===== src/rtl/reg_file_2r1w_if.sv =====
// Decode/writeback-facing bus of the 2-read/1-write register file.
// The master side is the pipeline (writeback + decode); the slave side is the register file.
interface reg_file_2r1w_if #(
  parameter int DATA_W = 32,
  parameter int ADDR_W = 5
) ();
  logic [DATA_W-1:0] rfWriteData_p0;
  logic [ADDR_W-1:0] rfWriteAddr_p0;
  logic              rfWriteEn_p0;
  logic              wb_done;
  logic              rd_valid_in;
  logic [ADDR_W-1:0] rfReadAddr_p0;
  logic [ADDR_W-1:0] rfReadAddr_p1;
  logic [ADDR_W-1:0] rd_dest;
  logic              rd_dest_en;
  logic [DATA_W-1:0] rfReadData_p0;
  logic [DATA_W-1:0] rfReadData_p1;
  logic              rd_done_out;
  logic              stall;

  modport master (
    output rfWriteData_p0, rfWriteAddr_p0, rfWriteEn_p0, wb_done,
    output rd_valid_in, rfReadAddr_p0, rfReadAddr_p1, rd_dest, rd_dest_en,
    input  rfReadData_p0, rfReadData_p1, rd_done_out, stall
  );

  modport slave (
    input  rfWriteData_p0, rfWriteAddr_p0, rfWriteEn_p0, wb_done,
    input  rd_valid_in, rfReadAddr_p0, rfReadAddr_p1, rd_dest, rd_dest_en,
    output rfReadData_p0, rfReadData_p1, rd_done_out, stall
  );
endinterface


===== src/rtl/reg_file_2r1w.sv =====
// 2-read/1-write architectural register file with busy scoreboard and RAW stall.
// Build option RF_BYPASS_EN: a same-cycle writeback both readies and feeds a pending source.
module reg_file_2r1w #(
  parameter int DATA_W   = 32,
  parameter int NUM_REGS = 32,
  parameter int ADDR_W   = 5
) (
  input logic            clk,
  input logic            rst,
  reg_file_2r1w_if.slave rf
);

`ifdef RF_BYPASS_EN
  localparam logic BYPASS_EN = 1'b1;
`else
  localparam logic BYPASS_EN = 1'b0;
`endif

  localparam logic [ADDR_W-1:0] ZERO_ADDR = {ADDR_W{1'b0}};
  localparam logic [DATA_W-1:0] ZERO_DATA = {DATA_W{1'b0}};

  logic [DATA_W-1:0]   regs_r [NUM_REGS];
  logic [NUM_REGS-1:0] busy_r;
  logic [NUM_REGS-1:0] busy_nxt_s;
  logic [DATA_W-1:0]   rdata0_r;
  logic [DATA_W-1:0]   rdata1_r;
  logic [DATA_W-1:0]   rdata0_nxt_s;
  logic [DATA_W-1:0]   rdata1_nxt_s;
  logic                rd_done_r;
  logic                wr_fire_s;
  logic                wr_commit_s;
  logic                hit0_s;
  logic                hit1_s;
  logic                rdy0_s;
  logic                rdy1_s;
  logic                stall_s;
  logic                issue_s;
  logic                set_en_s;

  // Readiness, stall and issue decode; stall depends only on busy state and live inputs
  always_comb begin
    wr_fire_s   = rf.rfWriteEn_p0 && rf.wb_done;
    wr_commit_s = wr_fire_s && (rf.rfWriteAddr_p0 != ZERO_ADDR);
    hit0_s      = wr_fire_s && (rf.rfWriteAddr_p0 == rf.rfReadAddr_p0);
    hit1_s      = wr_fire_s && (rf.rfWriteAddr_p0 == rf.rfReadAddr_p1);
    rdy0_s      = (rf.rfReadAddr_p0 == ZERO_ADDR) || !busy_r[rf.rfReadAddr_p0] || (BYPASS_EN && hit0_s);
    rdy1_s      = (rf.rfReadAddr_p1 == ZERO_ADDR) || !busy_r[rf.rfReadAddr_p1] || (BYPASS_EN && hit1_s);
    stall_s     = rf.rd_valid_in && !(rdy0_s && rdy1_s);
    issue_s     = rf.rd_valid_in && !stall_s;
    set_en_s    = issue_s && rf.rd_dest_en && (rf.rd_dest != ZERO_ADDR);
  end

  // Read muxes: r0 reads as zero, then optional write-first bypass, then the array
  always_comb begin
    rdata0_nxt_s = ZERO_DATA;
    rdata1_nxt_s = ZERO_DATA;
    if (rf.rfReadAddr_p0 == ZERO_ADDR) begin
      rdata0_nxt_s = ZERO_DATA;
    end else if (BYPASS_EN && hit0_s) begin
      rdata0_nxt_s = rf.rfWriteData_p0;
    end else begin
      rdata0_nxt_s = regs_r[rf.rfReadAddr_p0];
    end
    if (rf.rfReadAddr_p1 == ZERO_ADDR) begin
      rdata1_nxt_s = ZERO_DATA;
    end else if (BYPASS_EN && hit1_s) begin
      rdata1_nxt_s = rf.rfWriteData_p0;
    end else begin
      rdata1_nxt_s = regs_r[rf.rfReadAddr_p1];
    end
  end

  // Scoreboard next state: a new producer's set overrides a same-address completion
  always_comb begin
    busy_nxt_s = busy_r;
    for (int i = 0; i < NUM_REGS; i++) begin
      busy_nxt_s[i] = (set_en_s && (rf.rd_dest == ADDR_W'(i)))           ? 1'b1 :
                      (wr_fire_s && (rf.rfWriteAddr_p0 == ADDR_W'(i)))  ? 1'b0 :
                      busy_r[i];
    end
  end

  // Register array; writes to r0 are dropped so it stays zero
  always_ff @(posedge clk or posedge rst) begin
    if (rst) begin
      for (int i = 0; i < NUM_REGS; i++) begin
        regs_r[i] <= ZERO_DATA;
      end
    end else if (wr_commit_s) begin
      regs_r[rf.rfWriteAddr_p0] <= rf.rfWriteData_p0;
    end
  end

  // Busy scoreboard register
  always_ff @(posedge clk or posedge rst) begin
    if (rst) begin
      busy_r <= {NUM_REGS{1'b0}};
    end else begin
      busy_r <= busy_nxt_s;
    end
  end

  // Output pipeline register: data only moves on issue, done pulses per issue
  always_ff @(posedge clk or posedge rst) begin
    if (rst) begin
      rdata0_r  <= ZERO_DATA;
      rdata1_r  <= ZERO_DATA;
      rd_done_r <= 1'b0;
    end else begin
      rd_done_r <= issue_s;
      if (issue_s) begin
        rdata0_r <= rdata0_nxt_s;
        rdata1_r <= rdata1_nxt_s;
      end
    end
  end

  assign rf.rfReadData_p0 = rdata0_r;
  assign rf.rfReadData_p1 = rdata1_r;
  assign rf.rd_done_out   = rd_done_r;
  assign rf.stall         = stall_s;

endmodule


===== src/flat_wrapper.sv =====
// flat-port wrapper written by rule: the top's interface ports become plain ports
module reg_file_2r1w_flat 
#(
  parameter int DATA_W   = 32,
  parameter int NUM_REGS = 32,
  parameter int ADDR_W   = 5
)
  (clk, rst, rf_rfWriteData_p0, rf_rfWriteAddr_p0, rf_rfWriteEn_p0, rf_wb_done, rf_rd_valid_in, rf_rfReadAddr_p0, rf_rfReadAddr_p1, rf_rd_dest, rf_rd_dest_en, rf_rfReadData_p0, rf_rfReadData_p1, rf_rd_done_out, rf_stall);
  reg_file_2r1w_if #(.DATA_W(DATA_W), .ADDR_W(ADDR_W)) rf_i ();
  input logic clk;
  input logic rst;
  input wire logic [$bits(rf_i.rfWriteData_p0)-1:0] rf_rfWriteData_p0;
  input wire logic [$bits(rf_i.rfWriteAddr_p0)-1:0] rf_rfWriteAddr_p0;
  input wire logic [$bits(rf_i.rfWriteEn_p0)-1:0] rf_rfWriteEn_p0;
  input wire logic [$bits(rf_i.wb_done)-1:0] rf_wb_done;
  input wire logic [$bits(rf_i.rd_valid_in)-1:0] rf_rd_valid_in;
  input wire logic [$bits(rf_i.rfReadAddr_p0)-1:0] rf_rfReadAddr_p0;
  input wire logic [$bits(rf_i.rfReadAddr_p1)-1:0] rf_rfReadAddr_p1;
  input wire logic [$bits(rf_i.rd_dest)-1:0] rf_rd_dest;
  input wire logic [$bits(rf_i.rd_dest_en)-1:0] rf_rd_dest_en;
  output wire logic [$bits(rf_i.rfReadData_p0)-1:0] rf_rfReadData_p0;
  output wire logic [$bits(rf_i.rfReadData_p1)-1:0] rf_rfReadData_p1;
  output wire logic [$bits(rf_i.rd_done_out)-1:0] rf_rd_done_out;
  output wire logic [$bits(rf_i.stall)-1:0] rf_stall;
  assign rf_i.rfWriteData_p0 = rf_rfWriteData_p0;
  assign rf_i.rfWriteAddr_p0 = rf_rfWriteAddr_p0;
  assign rf_i.rfWriteEn_p0 = rf_rfWriteEn_p0;
  assign rf_i.wb_done = rf_wb_done;
  assign rf_i.rd_valid_in = rf_rd_valid_in;
  assign rf_i.rfReadAddr_p0 = rf_rfReadAddr_p0;
  assign rf_i.rfReadAddr_p1 = rf_rfReadAddr_p1;
  assign rf_i.rd_dest = rf_rd_dest;
  assign rf_i.rd_dest_en = rf_rd_dest_en;
  assign rf_rfReadData_p0 = rf_i.rfReadData_p0;
  assign rf_rfReadData_p1 = rf_i.rfReadData_p1;
  assign rf_rd_done_out = rf_i.rd_done_out;
  assign rf_stall = rf_i.stall;
  reg_file_2r1w #(.DATA_W(DATA_W), .NUM_REGS(NUM_REGS), .ADDR_W(ADDR_W)) u_core (.clk(clk), .rst(rst), .rf(rf_i));
endmodule

===== config.mk =====
export PLATFORM = asap7
export DESIGN_NAME = reg_file_2r1w_flat
export DESIGN_NICKNAME = d
export VERILOG_FILES = /design/src/rtl/reg_file_2r1w_if.sv /design/src/rtl/reg_file_2r1w.sv /design/src/flat_wrapper.sv
export SDC_FILE = /design/constraint.sdc
export NUM_CORES = 2
export LEC_CHECK = 0
export ABC_CLOCK_PERIOD_IN_PS = 4330
export BUFFER_PORTS_ARGS = -buffer_cell BUFx2_ASAP7_75t_R
export CAP_MARGIN = 20
export CELL_PAD_IN_SITES_DETAIL_PLACEMENT = 0
export CELL_PAD_IN_SITES_GLOBAL_PLACEMENT = 1
export CORE_ASPECT_RATIO = 0.8
export CORE_MARGIN = 1.2
export CORE_UTILIZATION = 29
export CORNER = BC
export CTS_BUF_LIST = BUFx16f_ASAP7_75t_R
export DETAILED_ROUTE_END_ITERATION = 16
export PLACE_DENSITY_LB_ADDON = 0.1
export SLEW_MARGIN = 20
export SYNTH_ARGS = -nofsm -noshare
export SYNTH_HDL_FRONTEND = slang
export SYNTH_SLANG_ARGS = --single-unit

===== constraint.sdc =====
# times in ps, capacitances in fF
create_clock -name clk -period 4330 [get_ports clk]
set_input_delay 216.5 -clock clk [delete_from_list [all_inputs] [get_ports clk]]
set_output_delay 216.5 -clock clk [all_outputs]
set_load 2 [all_outputs]

==> metrics.log <==
[metrics] maximum vdd drop: 0.000538 V
[metrics] sink count of the clock tree: 1,088
[metrics] synthesis-stage register bit count: 1,088
[metrics] area of the core region: 0.00345 mm2
[metrics] period utilization: 20.2%
[metrics] starting utilization of the core area: 29.2%
[metrics] total power per unit cell area: 1060 mW/mm2
[metrics] clock tree from TritonCTS: built
[metrics] largest fanout on the critical path: 56
[metrics] clock slew at reported path FFs: 16 ps
[metrics] total global routing overflow: 0
[metrics] synth unique cells: 38
[metrics] antenna viol nets, final: 0
[metrics] most instantiated flip-flop cell in the synthesis netlist: DFFASRHQNx1_ASAP7_75t_R
[metrics] shortest clock period the worst path allows after layout: 877 ps
[metrics] Die Height: 55.1 um
[metrics] number of hold violations in the final report: 0
[metrics] average cell area after synthesis: 0.131 um2
[metrics] length of the first detailed-routing pass in iterations: 4
[metrics] root buffer cell: BUFx16f_ASAP7_75t_R
[metrics] number of H-tree branching levels: 3
[metrics] endpoint type of the worst setup path: output pin
[metrics] top library cells by usage in the layout, fill and taps aside: 1,556 x NAND2x1_ASAP7_75t_R, 1,177 x OA21x2_ASAP7_75t_R, 1,088 x DFFASRHQNx1_ASAP7_75t_R, 1,088 x TIEHIx1_ASAP7_75t_R, 766 x OA211x2_ASAP7_75t_R
[metrics] WL per Instance: 4.59 um
[metrics] clock network latency to the later pin of the worst-skew pair: 82 ps
[metrics] TNS Setup: 0 ps
[metrics] final setup margin: 3453 ps
[metrics] Layout Skew: 10.5 ps
[metrics] worst setup path category: input pin to output pin
[metrics] final cell utilization of the core: 31.0%
[metrics] IO buf count: 123
[metrics] gate count after technology mapping: 7,665
[metrics] Worst Max-Slew Pin Slew: 273 ps
[metrics] max-cap violations: 0
[metrics] Pleak: 0.583 uW
[metrics] # resized after CTS: 0
[metrics] Startpoint Class: input pin
[metrics] die outline area: 0.00376 mm2
[metrics] total track usage: 12.6%
[metrics] share of the yosys chip area belonging to registers: 41.0%
[metrics] combined area of all synthesized cells: 0.00101 mm2
[metrics] total half-perimeter wirelength after legalization and detailed placement: 22.7 mm
[metrics] Worst Path Arrival: 660 ps
[metrics] detailed router's first-iteration violation count: 2,250
[metrics] Max Buffers Root-to-Sink: 3
[metrics] unrepaired setup endpoints after global routing: no
[metrics] number of global-route vias before repair: 66,300
[metrics] status: finished clean
[metrics] fraction of final layout cells sized beyond drive strength 1: 31.0%
[metrics] first-pass GRT wire length: 54.1 mm
[metrics] max-slew violation count: 0
[metrics] floorplan row count: 194
[metrics] tightest slew margin relative to the limit: 14.8%
[metrics] total detailed-routing wirelength: 41.1 mm
[metrics] Total Power: 1140 uW
[metrics] Setup violations, final: 0
[metrics] Inserted Clock Buffers: 69
[metrics] path type of the worst min-delay path: register to register
[metrics] most common library cell in the layout ignoring fill and taps: NAND2x1_ASAP7_75t_R
[metrics] Layout Area Growth over Synthesis: 6.26%
[metrics] net count reported at finish: 8,383
[metrics] post-placement setup slack: 3482 ps
[metrics] Yosys warning count: 1
[metrics] via count: 82,400
[metrics] count of hold buffers inserted by post-cts repair: 0
[metrics] die width: 68.3 um
[metrics] via count normalized by instance count: 9.20
[metrics] top achievable clock speed: 1140 MHz
[metrics] I/O Pins: 124
[metrics] fraction of synthesis flops using an asynchronous set or reset pin: 100%
[metrics] residual DRC count: 0
[metrics] count of buffers added by post-CTS timing repair for setup: 0
[metrics] final weighted congestion in routability-driven placement: 0.568
[metrics] number of antenna diodes: 0
[metrics] pin count of the biggest net entering global routing: 115
[metrics] required arrival time at the worst endpoint: 4114 ps
-- sequential cells by signal, summed over array words and instances, names as in the netlist --
signal and cells:
u_core.regs_r 992, u_core.rf.rfReadData_p0 32, u_core.rf.rfReadData_p1 32, u_core.busy_r 31, u_core.rf.rd_done_out 1
-- synthesized netlist by cell type (21+ instances only) --
cell type	instances	area, um2
NAND2x1_ASAP7_75t_R	1573	138
OA21x2_ASAP7_75t_R	1177	120
DFFASRHQNx1_ASAP7_75t_R	1088	412
OA211x2_ASAP7_75t_R	766	89.3
BUFx2_ASAP7_75t_R	718	52.3
INVx1_ASAP7_75t_R	690	30.2
AO21x1_ASAP7_75t_R	561	49.1
OR3x1_ASAP7_75t_R	321	28.1
AND2x2_ASAP7_75t_R	123	10.8
AND3x1_ASAP7_75t_R	90	7.87
AO221x1_ASAP7_75t_R	83	12.1
NOR2x1_ASAP7_75t_R	74	6.47
AOI21x1_ASAP7_75t_R	55	6.42
BUFx3_ASAP7_75t_R	48	4.20
AO32x1_ASAP7_75t_R	43	5.02
OAI21x1_ASAP7_75t_R	39	4.55
OA31x2_ASAP7_75t_R	36	7.87
OR2x2_ASAP7_75t_R	29	2.54
OR4x1_ASAP7_75t_R	27	2.76
OAI22x1_ASAP7_75t_R	24	3.50
OR5x1_ASAP7_75t_R	21	2.45
-- worst paths after layout --
| path | from | to | slack (ps) | depth (start not counted) |
|---|---|---|---|---|
| min | u_core.rf.rfReadData_p1[20]$_DFFE_PP0P_ | u_core.rf.rfReadData_p1[20]$_DFFE_PP0P_ | 39 | 1 |
| max in group asynchronous | rst | u_core.regs_r[582]$_DFFE_PP0P_ | 3783 | 6 |
| min in group asynchronous | rst | u_core.regs_r[347]$_DFFE_PP0P_ | 165 | 2 |
| max | rf_rfReadAddr_p0[0] | rf_stall | 3453 | 9 |
| min reg2reg | u_core.rf.rfReadData_p1[20]$_DFFE_PP0P_ | u_core.rf.rfReadData_p1[20]$_DFFE_PP0P_ | 39 | 1 |
| max reg2reg | u_core.busy_r[31]$_DFFE_PP0P_ | u_core.rf.rfReadData_p0[23]$_DFFE_PP0P_ | 3858 | 8 |
-- logic make-up (layout without fill, tap and decap cells) --
| family | after synthesis | after routing | share of synthesized area [%] |
|---|---|---|---|
| AOI/OAI and AO/OA | 2832 | 2832 | 30.3 |
| other | 1 | 1088 | 0.00434 |
| DFF | 1088 | 1088 | 41.0 |
| buffers and inverters | 1472 | 1097 | 8.82 |
| and+or+nand+nor | 2272 | 2272 | 19.9 |
-- layer usage --
metal | routed length, um | track usage, % | vias to the layer above
M3 | 18900 | 24.5 | 5467
M6 | 25 | 0.0715 | 0
M5 | 734 | 1.55 | 6
M4 | 3970 | 3.72 | 390
M2 | 17500 | 31.8 | 50200
M1 | - | - | 26400
M7 | 0 | 0 | -
-- where the power goes --
| group | total [uW] | internal, uW | switching (uW) |
|---|---|---|---|
| Combinational | 351 | 182 | 169 |
| Clock | 313 | 157 | 155 |
| Sequential | 472 | 418 | 54.3 |
-- critical path, cell delays in order --
cell and delay (ps):
BUFx8_ASAP7_75t_R 21, INVx3_ASAP7_75t_R 59, BUFx3_ASAP7_75t_R 57, AND3x1_ASAP7_75t_R 29, OR4x1_ASAP7_75t_R 26, OA211x2_ASAP7_75t_R 28
OA211x2_ASAP7_75t_R 53, OA21x2_ASAP7_75t_R 34, BUFx2_ASAP7_75t_R 16
-- per-stage QoR --
step	instance area [um2]	hold slack (ps)	std cells
after floorplan	1050	36.9	8752
after CTS	1060	39.4	8945
after global placement	1040	39.3	8819
after global routing	1070	40.4	8961
after detailed placement	1040	39.2	8822
final	1070	39.2	8961
-- area by class of cell --
class / count / area [um2]
Fill cell: 16300 / 2380
Clock buffer: 73 / 23.4
Tap cell: 584 / 17.0
Tie cell: 1088 / 47.6
Timing Repair Buffer: 282 / 29.1
Clock inverter: 50 / 3.02
Inverter: 692 / 30.5
Sequential cell: 1088 / 412
Multi-Input combinational cell: 5104 / 507
Note: power is estimated with default switching activity, not from simulation.
